[src/rtl/idt6168_access_ctl.sv]
// Access sequencer and two-port round-robin arbiter for a 4Kx4 IDT6168A-20 SRAM.
// Port 0 is the CPU side, port 1 the DMA/maintenance side. Each granted request becomes
// ACCESS_CYCLES cycles of CE_n low followed by one RECOVER cycle carrying the ACK.
// Optional feature: define IDT6168_CLEAR_EN to zero the whole SRAM after every reset.
module idt6168_access_ctl #(
  parameter int unsigned ACCESS_CYCLES = 2  // legal range 1..15
) (
  input  logic        sysclk,
  input  logic        sys_rst,
  input  logic        REQ0,
  input  logic        REQ1,
  input  logic        WE0,
  input  logic        WE1,
  input  logic [11:0] ADDR0_11_0,
  input  logic [11:0] ADDR1_11_0,
  input  logic [3:0]  WDATA0_3_0,
  input  logic [3:0]  WDATA1_3_0,
  output logic        ACK0,
  output logic        ACK1,
  output logic [3:0]  RDATA0_3_0,
  output logic [3:0]  RDATA1_3_0,
  output logic [11:0] A_11_0,
  output logic        CE_n,
  output logic        WE_n,
  output logic [3:0]  D_OUT_3_0,
  output logic        D_OE,
  input  logic [3:0]  D_IN_3_0,
  output logic        BUSY,
  output logic        CLEAR_DONE
);

  typedef enum logic [1:0] {StIdle, StAccess, StRecover, StClear} state_e;

  localparam logic [3:0] LP_LAST = 4'(ACCESS_CYCLES - 1);

  state_e      r_state;
  logic [3:0]  r_cyc;
  logic        r_port;
  logic        r_we;
  logic        r_last_grant;
  logic [11:0] r_addr;
  logic [3:0]  r_wdata;
  logic        r_ce_n;
  logic        r_we_n;
  logic        r_oe;
  logic        r_ack0;
  logic        r_ack1;
  logic [3:0]  r_rdata0;
  logic [3:0]  r_rdata1;
`ifdef IDT6168_CLEAR_EN
  logic        r_clear_mode;
  logic        r_clear_done;
`endif

  logic        w_gnt_valid;
  logic        w_gnt_port;
  logic        w_gnt_we;
  logic [11:0] w_gnt_addr;
  logic [3:0]  w_gnt_wdata;

  // Round-robin pick: a tie goes to the port that was not served last.
  always_comb begin
    w_gnt_valid = REQ0 | REQ1;
    w_gnt_port  = (REQ0 && REQ1) ? ~r_last_grant : REQ1;
    w_gnt_we    = w_gnt_port ? WE1 : WE0;
    w_gnt_addr  = w_gnt_port ? ADDR1_11_0 : ADDR0_11_0;
    w_gnt_wdata = w_gnt_port ? WDATA1_3_0 : WDATA0_3_0;
  end

  // Sequencer FSM; all SRAM strobes and handshakes are registered here.
  always_ff @(posedge sysclk) begin
    if (sys_rst) begin
`ifdef IDT6168_CLEAR_EN
      r_state      <= StClear;
      r_clear_mode <= 1'b1;
      r_clear_done <= 1'b0;
`else
      r_state      <= StIdle;
`endif
      r_cyc        <= 4'd0;
      r_port       <= 1'b0;
      r_we         <= 1'b0;
      r_last_grant <= 1'b1;
      r_addr       <= 12'h000;
      r_wdata      <= 4'h0;
      r_ce_n       <= 1'b1;
      r_we_n       <= 1'b1;
      r_oe         <= 1'b0;
      r_ack0       <= 1'b0;
      r_ack1       <= 1'b0;
      r_rdata0     <= 4'h0;
      r_rdata1     <= 4'h0;
    end else begin
      r_ack0 <= 1'b0;
      r_ack1 <= 1'b0;
      case (r_state)
        StIdle: begin
          if (w_gnt_valid) begin
            r_port  <= w_gnt_port;
            r_we    <= w_gnt_we;
            r_addr  <= w_gnt_addr;
            r_wdata <= w_gnt_wdata;
            r_cyc   <= 4'd0;
            r_ce_n  <= 1'b0;
            r_we_n  <= ~w_gnt_we;
            r_oe    <= w_gnt_we;
            r_state <= StAccess;
          end
        end
        StAccess: begin
          if (r_cyc == LP_LAST) begin
            // Read data is captured on the edge that closes the strobe.
            if (!r_we) begin
              if (r_port) r_rdata1 <= D_IN_3_0;
              else        r_rdata0 <= D_IN_3_0;
            end
            r_ce_n  <= 1'b1;
            r_we_n  <= 1'b1;
`ifdef IDT6168_CLEAR_EN
            if (!r_clear_mode) begin
              r_ack0 <= ~r_port;
              r_ack1 <= r_port;
            end
`else
            r_ack0  <= ~r_port;
            r_ack1  <= r_port;
`endif
            r_state <= StRecover;
          end else begin
            r_cyc <= r_cyc + 4'd1;
          end
        end
        StRecover: begin
`ifdef IDT6168_CLEAR_EN
          if (r_clear_mode) begin
            if (r_addr == 12'hFFF) begin
              r_clear_mode <= 1'b0;
              r_clear_done <= 1'b1;
              r_oe         <= 1'b0;
              r_state      <= StIdle;
            end else begin
              // Chain straight into the next clear write; no idle gap.
              r_addr  <= r_addr + 12'd1;
              r_cyc   <= 4'd0;
              r_ce_n  <= 1'b0;
              r_we_n  <= 1'b0;
              r_state <= StAccess;
            end
          end else begin
            r_last_grant <= r_port;
            r_oe         <= 1'b0;
            r_state      <= StIdle;
          end
`else
          r_last_grant <= r_port;
          r_oe         <= 1'b0;
          r_state      <= StIdle;
`endif
        end
`ifdef IDT6168_CLEAR_EN
        StClear: begin
          r_addr  <= 12'h000;
          r_wdata <= 4'h0;
          r_we    <= 1'b1;
          r_port  <= 1'b0;
          r_cyc   <= 4'd0;
          r_ce_n  <= 1'b0;
          r_we_n  <= 1'b0;
          r_oe    <= 1'b1;
          r_state <= StAccess;
        end
`endif
        default: r_state <= StIdle;
      endcase
    end
  end

  assign ACK0       = r_ack0;
  assign ACK1       = r_ack1;
  assign RDATA0_3_0 = r_rdata0;
  assign RDATA1_3_0 = r_rdata1;
  assign A_11_0     = r_addr;
  assign CE_n       = r_ce_n;
  assign WE_n       = r_we_n;
  assign D_OUT_3_0  = r_wdata;
  assign D_OE       = r_oe;
  assign BUSY       = (r_state != StIdle);
`ifdef IDT6168_CLEAR_EN
  assign CLEAR_DONE = r_clear_done;
`else
  assign CLEAR_DONE = 1'b1;
`endif

endmodule
[config.mk]
export PLATFORM = ihp-sg13g2
export DESIGN_NAME = idt6168_access_ctl
export DESIGN_NICKNAME = d
export VERILOG_FILES = /design/src/rtl/idt6168_access_ctl.sv
export SDC_FILE = /design/constraint.sdc
export NUM_CORES = 1
export LEC_CHECK = 0
export BUFFER_PORTS_ARGS = -buffer_cell sg13g2_buf_4
export CORE_MARGIN = 17
export CORE_UTILIZATION = 52
export CTS_BUF_LIST = sg13g2_buf_8
export CTS_CLUSTER_SIZE = 4
export DETAILED_ROUTE_END_ITERATION = 8
export HOLD_SLACK_MARGIN = 0.02
export PLACE_DENSITY = 0.88
export SYNTH_ARGS = -nofsm -noshare
export SYNTH_HDL_FRONTEND = slang
export SYNTH_SLANG_ARGS = --single-unit
export TNS_END_PERCENT = 10
[constraint.sdc]
create_clock -name sysclk -period 1.2 [get_ports sysclk]
set_input_delay 0.24 -clock sysclk [delete_from_list [all_inputs] [get_ports sysclk]]
set_output_delay 0.24 -clock sysclk [all_outputs]
set_load 0.03 [all_outputs]
==> results of run 1 <==
-- metrics by stage --
stage	area (sq um)	util	setup WS, ns
2_1_floorplan	3680	-	0.205
3_3_place_gp	4760	0.781	0.194
3_5_place_dp	4760	0.781	0.102
4_1_cts	4980	0.817	0.105
5_1_grt	4990	0.818	0.0131
6_report	4990	0.818	0.141
-- kinds of logic after synthesis --
kind of cell,Yosys count
AO/OA/AOI/OAI,67
other,1
flip-flops,38
multiplexers,9
AND/OR/NAND/NOR,63
buffers and inverters,15
-- flip-flops by register name (all words and copies together) (netlist names), 2 cells and up --
name / cells
A_11_0: 12
D_OUT_3_0: 4
RDATA0_3_0: 4
RDATA1_3_0: 4
r_cyc: 4
r_state: 2
-- power by group --
group          internal [mW]  switching (mW)
Clock                  0.554           0.317
Sequential              1.82          0.0409
Combinational          0.220           0.251
Total                   2.60           0.609
-- layout make-up --
type | instances | area (sq um) | area share
Clock buffer | 9 | 212 | 0.0426
Clock inverter | 2 | 10.9 | 0.00218
Inverter | 3 | 16.3 | 0.00328
Multi-Input combinational cell | 139 | 1410 | 0.283
Sequential cell | 38 | 1860 | 0.373
Tie cell | 39 | 283 | 0.0568
Timing Repair Buffer | 91 | 1190 | 0.238
-- metal layers --
metal | share of wire | wire length, microns
Metal2 | 0.57 | 4160
Metal4 | 0.011 | 77
Metal5 | 0 | 0
Metal3 | 0.42 | 3050
-- how the worst min path moves through the flow --
stage                                  endpoint  slack, ns
final                           ACK0$_SDFF_PP0_       0.23
after global routing            ACK0$_SDFF_PP0_       0.22
after CTS                       ACK0$_SDFF_PP0_       0.22
after detailed placement  r_cyc[3]$_SDFFE_PP0P_       0.30
after global placement    r_cyc[3]$_SDFFE_PP0P_       0.29
after floorplan           r_cyc[3]$_SDFFE_PP0P_       0.27
-- critical path, stage by stage (launching register included) --
cell and delay (ns):
dfrbpq_1 0.20, nor2_1 0.13, inv_1 0.08, nor2_1 0.10
buf_1 0.14, buf_2 0.14, o21ai_1 0.07, a21oi_1 0.07
-- timing repair --
item | in CTS | in global routing
setup buffers | 0 | 0
gates resized for setup | 0 | 2
setup endpoints to repair | 0 | 4
hold endpoints to repair | 0 | 0
-- placed cells by master (no fill, tap or decap), types with 2 or more instances in the layout --
cell type | netlist | routed
a21oi_1 | 43 | 43
and2_1 | 10 | 10
and3_1 | 18 | 18
buf_1 | 9 | 13
buf_2 | 2 | 7
buf_4 | 0 | 71
buf_8 | 1 | 9
dfrbpq_1 | 38 | 38
inv_1 | 3 | 5
mux2_1 | 9 | 9
nand2_1 | 4 | 4
nand2_2 | 2 | 2
nand2b_1 | 3 | 3
nand3_1 | 2 | 2
nand4_1 | 2 | 2
nor2_1 | 8 | 8
nor2b_1 | 2 | 2
nor2b_2 | 2 | 2
nor3_1 | 5 | 5
o21ai_1 | 22 | 22
or2_1 | 2 | 2
tiehi | 1 | 39
==> results.txt, run 1 <==
status: completed
placed instance count: 310
Initial Utilization: 0.559
first-pass GRT wire length: 11.4 mm
DR WL/cell: 22.7 microns
Post-DP HPWL: 6.12 mm
fin crit period: 1.06 ns
Filler cells: 249
Worst-Skew Late Latency: 0.17 ns
kind of critical path: flip-flop to flip-flop
max cap viols: 0
Detail Route Antenna Nets: 0
final hold slack: 0.229 ns
# rows: 20
Die W: 115 microns
Final Hold Viols: 0
largest family of logic cells by synthesized area: simple AND/OR/NAND/NOR gates
Slew HR: 0.916
Metal4 Use GR: 0
Synth top area share: 0.547
top cells by area, synth: dfrbpq_1, a21oi_1, and3_1, o21ai_1, mux2_1
Final period util: 0.882
layout cell share with drive strength beyond 1: 0.287
Simple-Gate Fraction of Synth Area: 0.187
prevailing post-synth register cell: dfrbpq_1
Final #Nets: 363
CTS tree: done
core area: 6100 sq um
GR Overflow Total: 0
antenna cells: 0
I/O Pins: 73
TritonRoute pass-1 iters: 4
Cells after Synth: 193
CTS sink cnt: 38
Critical Path Fanout Max: 8
Worst Reg-to-Reg Cells: 7
Distinct cells, synth: 26
grt Metal2 use: 0.209
Top Usage Layer GRT: Metal2
# DRC: 0
startpoint types: flip-flop
Max VDD drop: 3.82 mV
setup slack, reg-to-reg: 0.14 ns
Via-to-Cell Ratio: 5.18
Buffers on Ports: 71
Critical Path End: D_OUT_3_0[1]$_SDFFE_PP0P_
synthesized flop and latch total: 38
Worst Tran Pin Value: 0.210 ns
max-fanout violation count: 0
Die Ht: 115 microns
syn_area_per_cell: 17.6 sq um
largest net degree at the start of global routing: 9
Synth top cells by count: a21oi_1, dfrbpq_1, o21ai_1, and3_1, and2_1
clock skew: 0.00340 ns
antenna violations before repair: 0
Hold Path Cell Cnt: 2
Static Leak: 110 nW
cts bufs inserted: 9
Post-Syn Area: 3410 sq um
maximum root-to-sink buffer count: 2
Post-CTS Hold Fix Bufs: 0
Via Count: 1662
mux cell area share after synthesis: 0.0479
leading area contributor after synthesis: dfrbpq_1
routability-driven placement congestion ratio: 0.544
Design Power: 3.20 mW
final instance count without filler cells: 321
hold crit path type: input port to flip-flop
final WL: 7.28 mm
final setup fails: 0
fmax: 945 MHz
post-synthesis compound-gate area fraction: 0.180
CP Capture Type: flip-flop
xor/xnor share of the synthesized area: 0
area grow syn2layout: 46.4%
clock root buffer: buf_8
n_taps: 0
gr usage total: 0.0810
CP arrival: 1.10 ns
critical path required time: 1.24 ns
RR Endpoint: D_OUT_3_0[1]$_SDFFE_PP0P_
Synth Warn #: 1
Starting DRT DRC Count: 100
Seq/Total Area, Yosys: 0.547
most frequent cell after synthesis: a21oi_1
vias in the first global route: 1806
Hold Path Origin: sys_rst
reg2reg start: r_state[1]$_SDFFE_PP0P_
final setup TNS: 0 ns
Reg clk slew, reported paths: 0.03 ns
Pwr Density: 643 nW/um^2
H-tree levels: 3
Slew Limit Fails: 0
RSZ-0062 raised after global routing: false
full die area: 13200 sq um
Metal3 Use GR: 0.125
crit path launch: r_state[1]$_SDFFE_PP0P_
Power figures use the tool's default switching activity.
==> inputs of run 2 (changes only) <==
REMOVE_ABC_BUFFERS = 1   (was not set)
==> run 2 against run 1 <==
Against the previous run:
- design area increased by 0.15%
- highest routed layer is now Metal5
- via count increased by 5.7%
- largest cell class unchanged
- sequential share of layout area decreased by 0.054 points
- critical endpoint is now A_11_0[0]$_SDFFE_PP0P_
- sequential power about the same
- hold slack improved by 0.0048 ns
==> results.txt, run 2 (synthesis results as in run 1) <==
hold crit path type: input port to flip-flop
fmax: 949 MHz (+0.45%)
n_taps: 0 (unchanged)
full die area: 13200 sq um (unchanged)
status: completed
Post-DP HPWL: 6.25 mm (+2.0%)
vias in the first global route: 1844 (+2.1%)
CTS tree: done
maximum root-to-sink buffer count: 2 (unchanged)
max cap viols: 0 (unchanged)
Die Ht: 115 microns (unchanged)
Final period util: 0.878 (-0.00399)
Storage cell area: 1860 sq um (unchanged)
Starting DRT DRC Count: 117 (+17%)
layout cell share with drive strength beyond 1: 0.286 (-0.000890)
gr usage total: 0.0853 (+0.00423)
critical path required time: 1.24 ns (about the same)
max reg flops: 12 (unchanged)
Filler cells: 244 (-2.0%)
Initial Utilization: 0.559 (unchanged)
TritonRoute pass-1 iters: 4 (unchanged)
area grow syn2layout: 46.6%
DR WL/cell: 23.6 microns (+4.0%)
Via-to-Cell Ratio: 5.46 (+5.4%)
first-pass GRT wire length: 12.0 mm (+4.9%)
# rows: 20 (unchanged)
Worst-Skew Late Latency: 0.17 ns (about the same)
Detail Route Antenna Nets: 0 (unchanged)
CTS sink cnt: 38 (unchanged)
Slew HR: 0.916 (about the same)
final setup fails: 0 (unchanged)
Max VDD drop: 4.74 mV (+24%)
core area: 6100 sq um (unchanged)
Post-CTS Hold Fix Bufs: 0 (unchanged)
most common cell after layout, fill and taps aside: buf_4
RSZ-0062 raised after global routing: false
max-fanout violation count: 0 (unchanged)
Critical Path Fanout Max: 8 (unchanged)
final hold slack: 0.234 ns (+0.00475 ns)
multi-input gate area in the final layout: 1410 sq um (unchanged)
I/O Pins: 73 (unchanged)
cts bufs inserted: 9 (unchanged)
placed instance count: 311 (+0.32%)
final instance count without filler cells: 322 (+0.31%)
antenna cells: 0 (unchanged)
Static Leak: 110 nW (+0.11%)
Final Hold Viols: 0 (unchanged)
H-tree levels: 3 (unchanged)
Final #Nets: 364 (+0.28%)
clock root buffer: buf_8
Die W: 115 microns (unchanged)
Slew Limit Fails: 0 (unchanged)
kind of critical path: flip-flop to flip-flop
most frequent cells in the layout: buf_4, a21oi_1, tiehi
Worst Tran Pin Value: 0.211 ns (+0.00130 ns)
final WL: 7.59 mm (+4.3%)
GR Overflow Total: 0 (unchanged)
routability-driven placement congestion ratio: 0.567 (+4.2%)
CP arrival: 1.10 ns (about the same)
Buffers on Ports: 71 (unchanged)
antenna violations before repair: 0 (unchanged)
largest net degree at the start of global routing: 9 (unchanged)
# DRC: 0 (unchanged)
Pwr Density: 643 nW/um^2 (about the same)
CP Capture Type: flip-flop
clock skew: 0.00245 ns (-0.000954 ns)
Reg clk slew, reported paths: 0.03 ns (about the same)
fin crit period: 1.05 ns (-0.00479 ns)
Via Count: 1757 (+5.7%)
startpoint types: flip-flop
==> run 2: changes by cell type in the layout (fill, tap and decap cells not counted), sizes merged <==
cell | previous run | this run
buf | 100 | 101
==> run 2: final cells by class <==
type,instances,area share
sequential,38,0.373
tie,39,0.0567
clock inverter,2,0.00218
inverter,3,0.00327
multi-input combinational,139,0.283
clock buffer,9,0.0425
timing repair buffer,92,0.239
==> run 2: where the power goes <==
group / internal, mW / switching [mW]
Combinational: 0.221 / 0.259
Clock: 0.554 / 0.317
Sequential: 1.82 / 0.0394
Total: 2.60 / 0.615
==> run 2: through the flow <==
step           setup TNS, ns  utilization  worst slack [ns]  area [sq um]  power, mW
3_3_place_gp               0        0.782             0.190          4770       2.34
6_report                   0        0.819             0.146          4990       3.21
2_1_floorplan          -7.73            -            -0.432          3570       2.09
5_1_grt                    0        0.819            0.0150          4990       3.32
4_1_cts                    0        0.818             0.106          4990       3.23
3_5_place_dp               0        0.782             0.127          4770       2.35
==> run 2: critical path, cell delays in order (launching register included) <==
cell,delay (ns)
dfrbpq_1,0.20
nor2_1,0.12
inv_1,0.09
nor2_1,0.10
buf_2,0.14
buf_2,0.13
o21ai_1,0.09
a21oi_1,0.07
==> run 2: timing repair <==
action | in CTS | in global routing
endpoints found under the setup margin | 0 | 8
gates resized for setup | 0 | 2
setup buffers | 0 | 0
==> run 2: path summary, 6_finish.rpt <==
| path | start | to | slack [ns] | cells after the start |
|---|---|---|---|---|
| setup reg to reg | r_state[0]$_SDFFE_PP0P_ | A_11_0[0]$_SDFFE_PP0P_ | 0.15 | 7 |
| setup / recovery | r_state[0]$_SDFFE_PP0P_ | A_11_0[0]$_SDFFE_PP0P_ | 0.15 | 7 |
| hold reg to reg | r_cyc[3]$_SDFFE_PP0P_ | r_cyc[3]$_SDFFE_PP0P_ | 0.30 | 1 |
| hold / removal | sys_rst | ACK0$_SDFF_PP0_ | 0.23 | 2 |
==> run 2: layer usage <==
layer   global-route usage  up-vias  wire length [microns]
Metal1                   -      938                      -
Metal2               0.210      764                   3970
Metal3               0.139       53                   3320
Metal4            0.000366        2                    252
Metal5                   0        -                     56
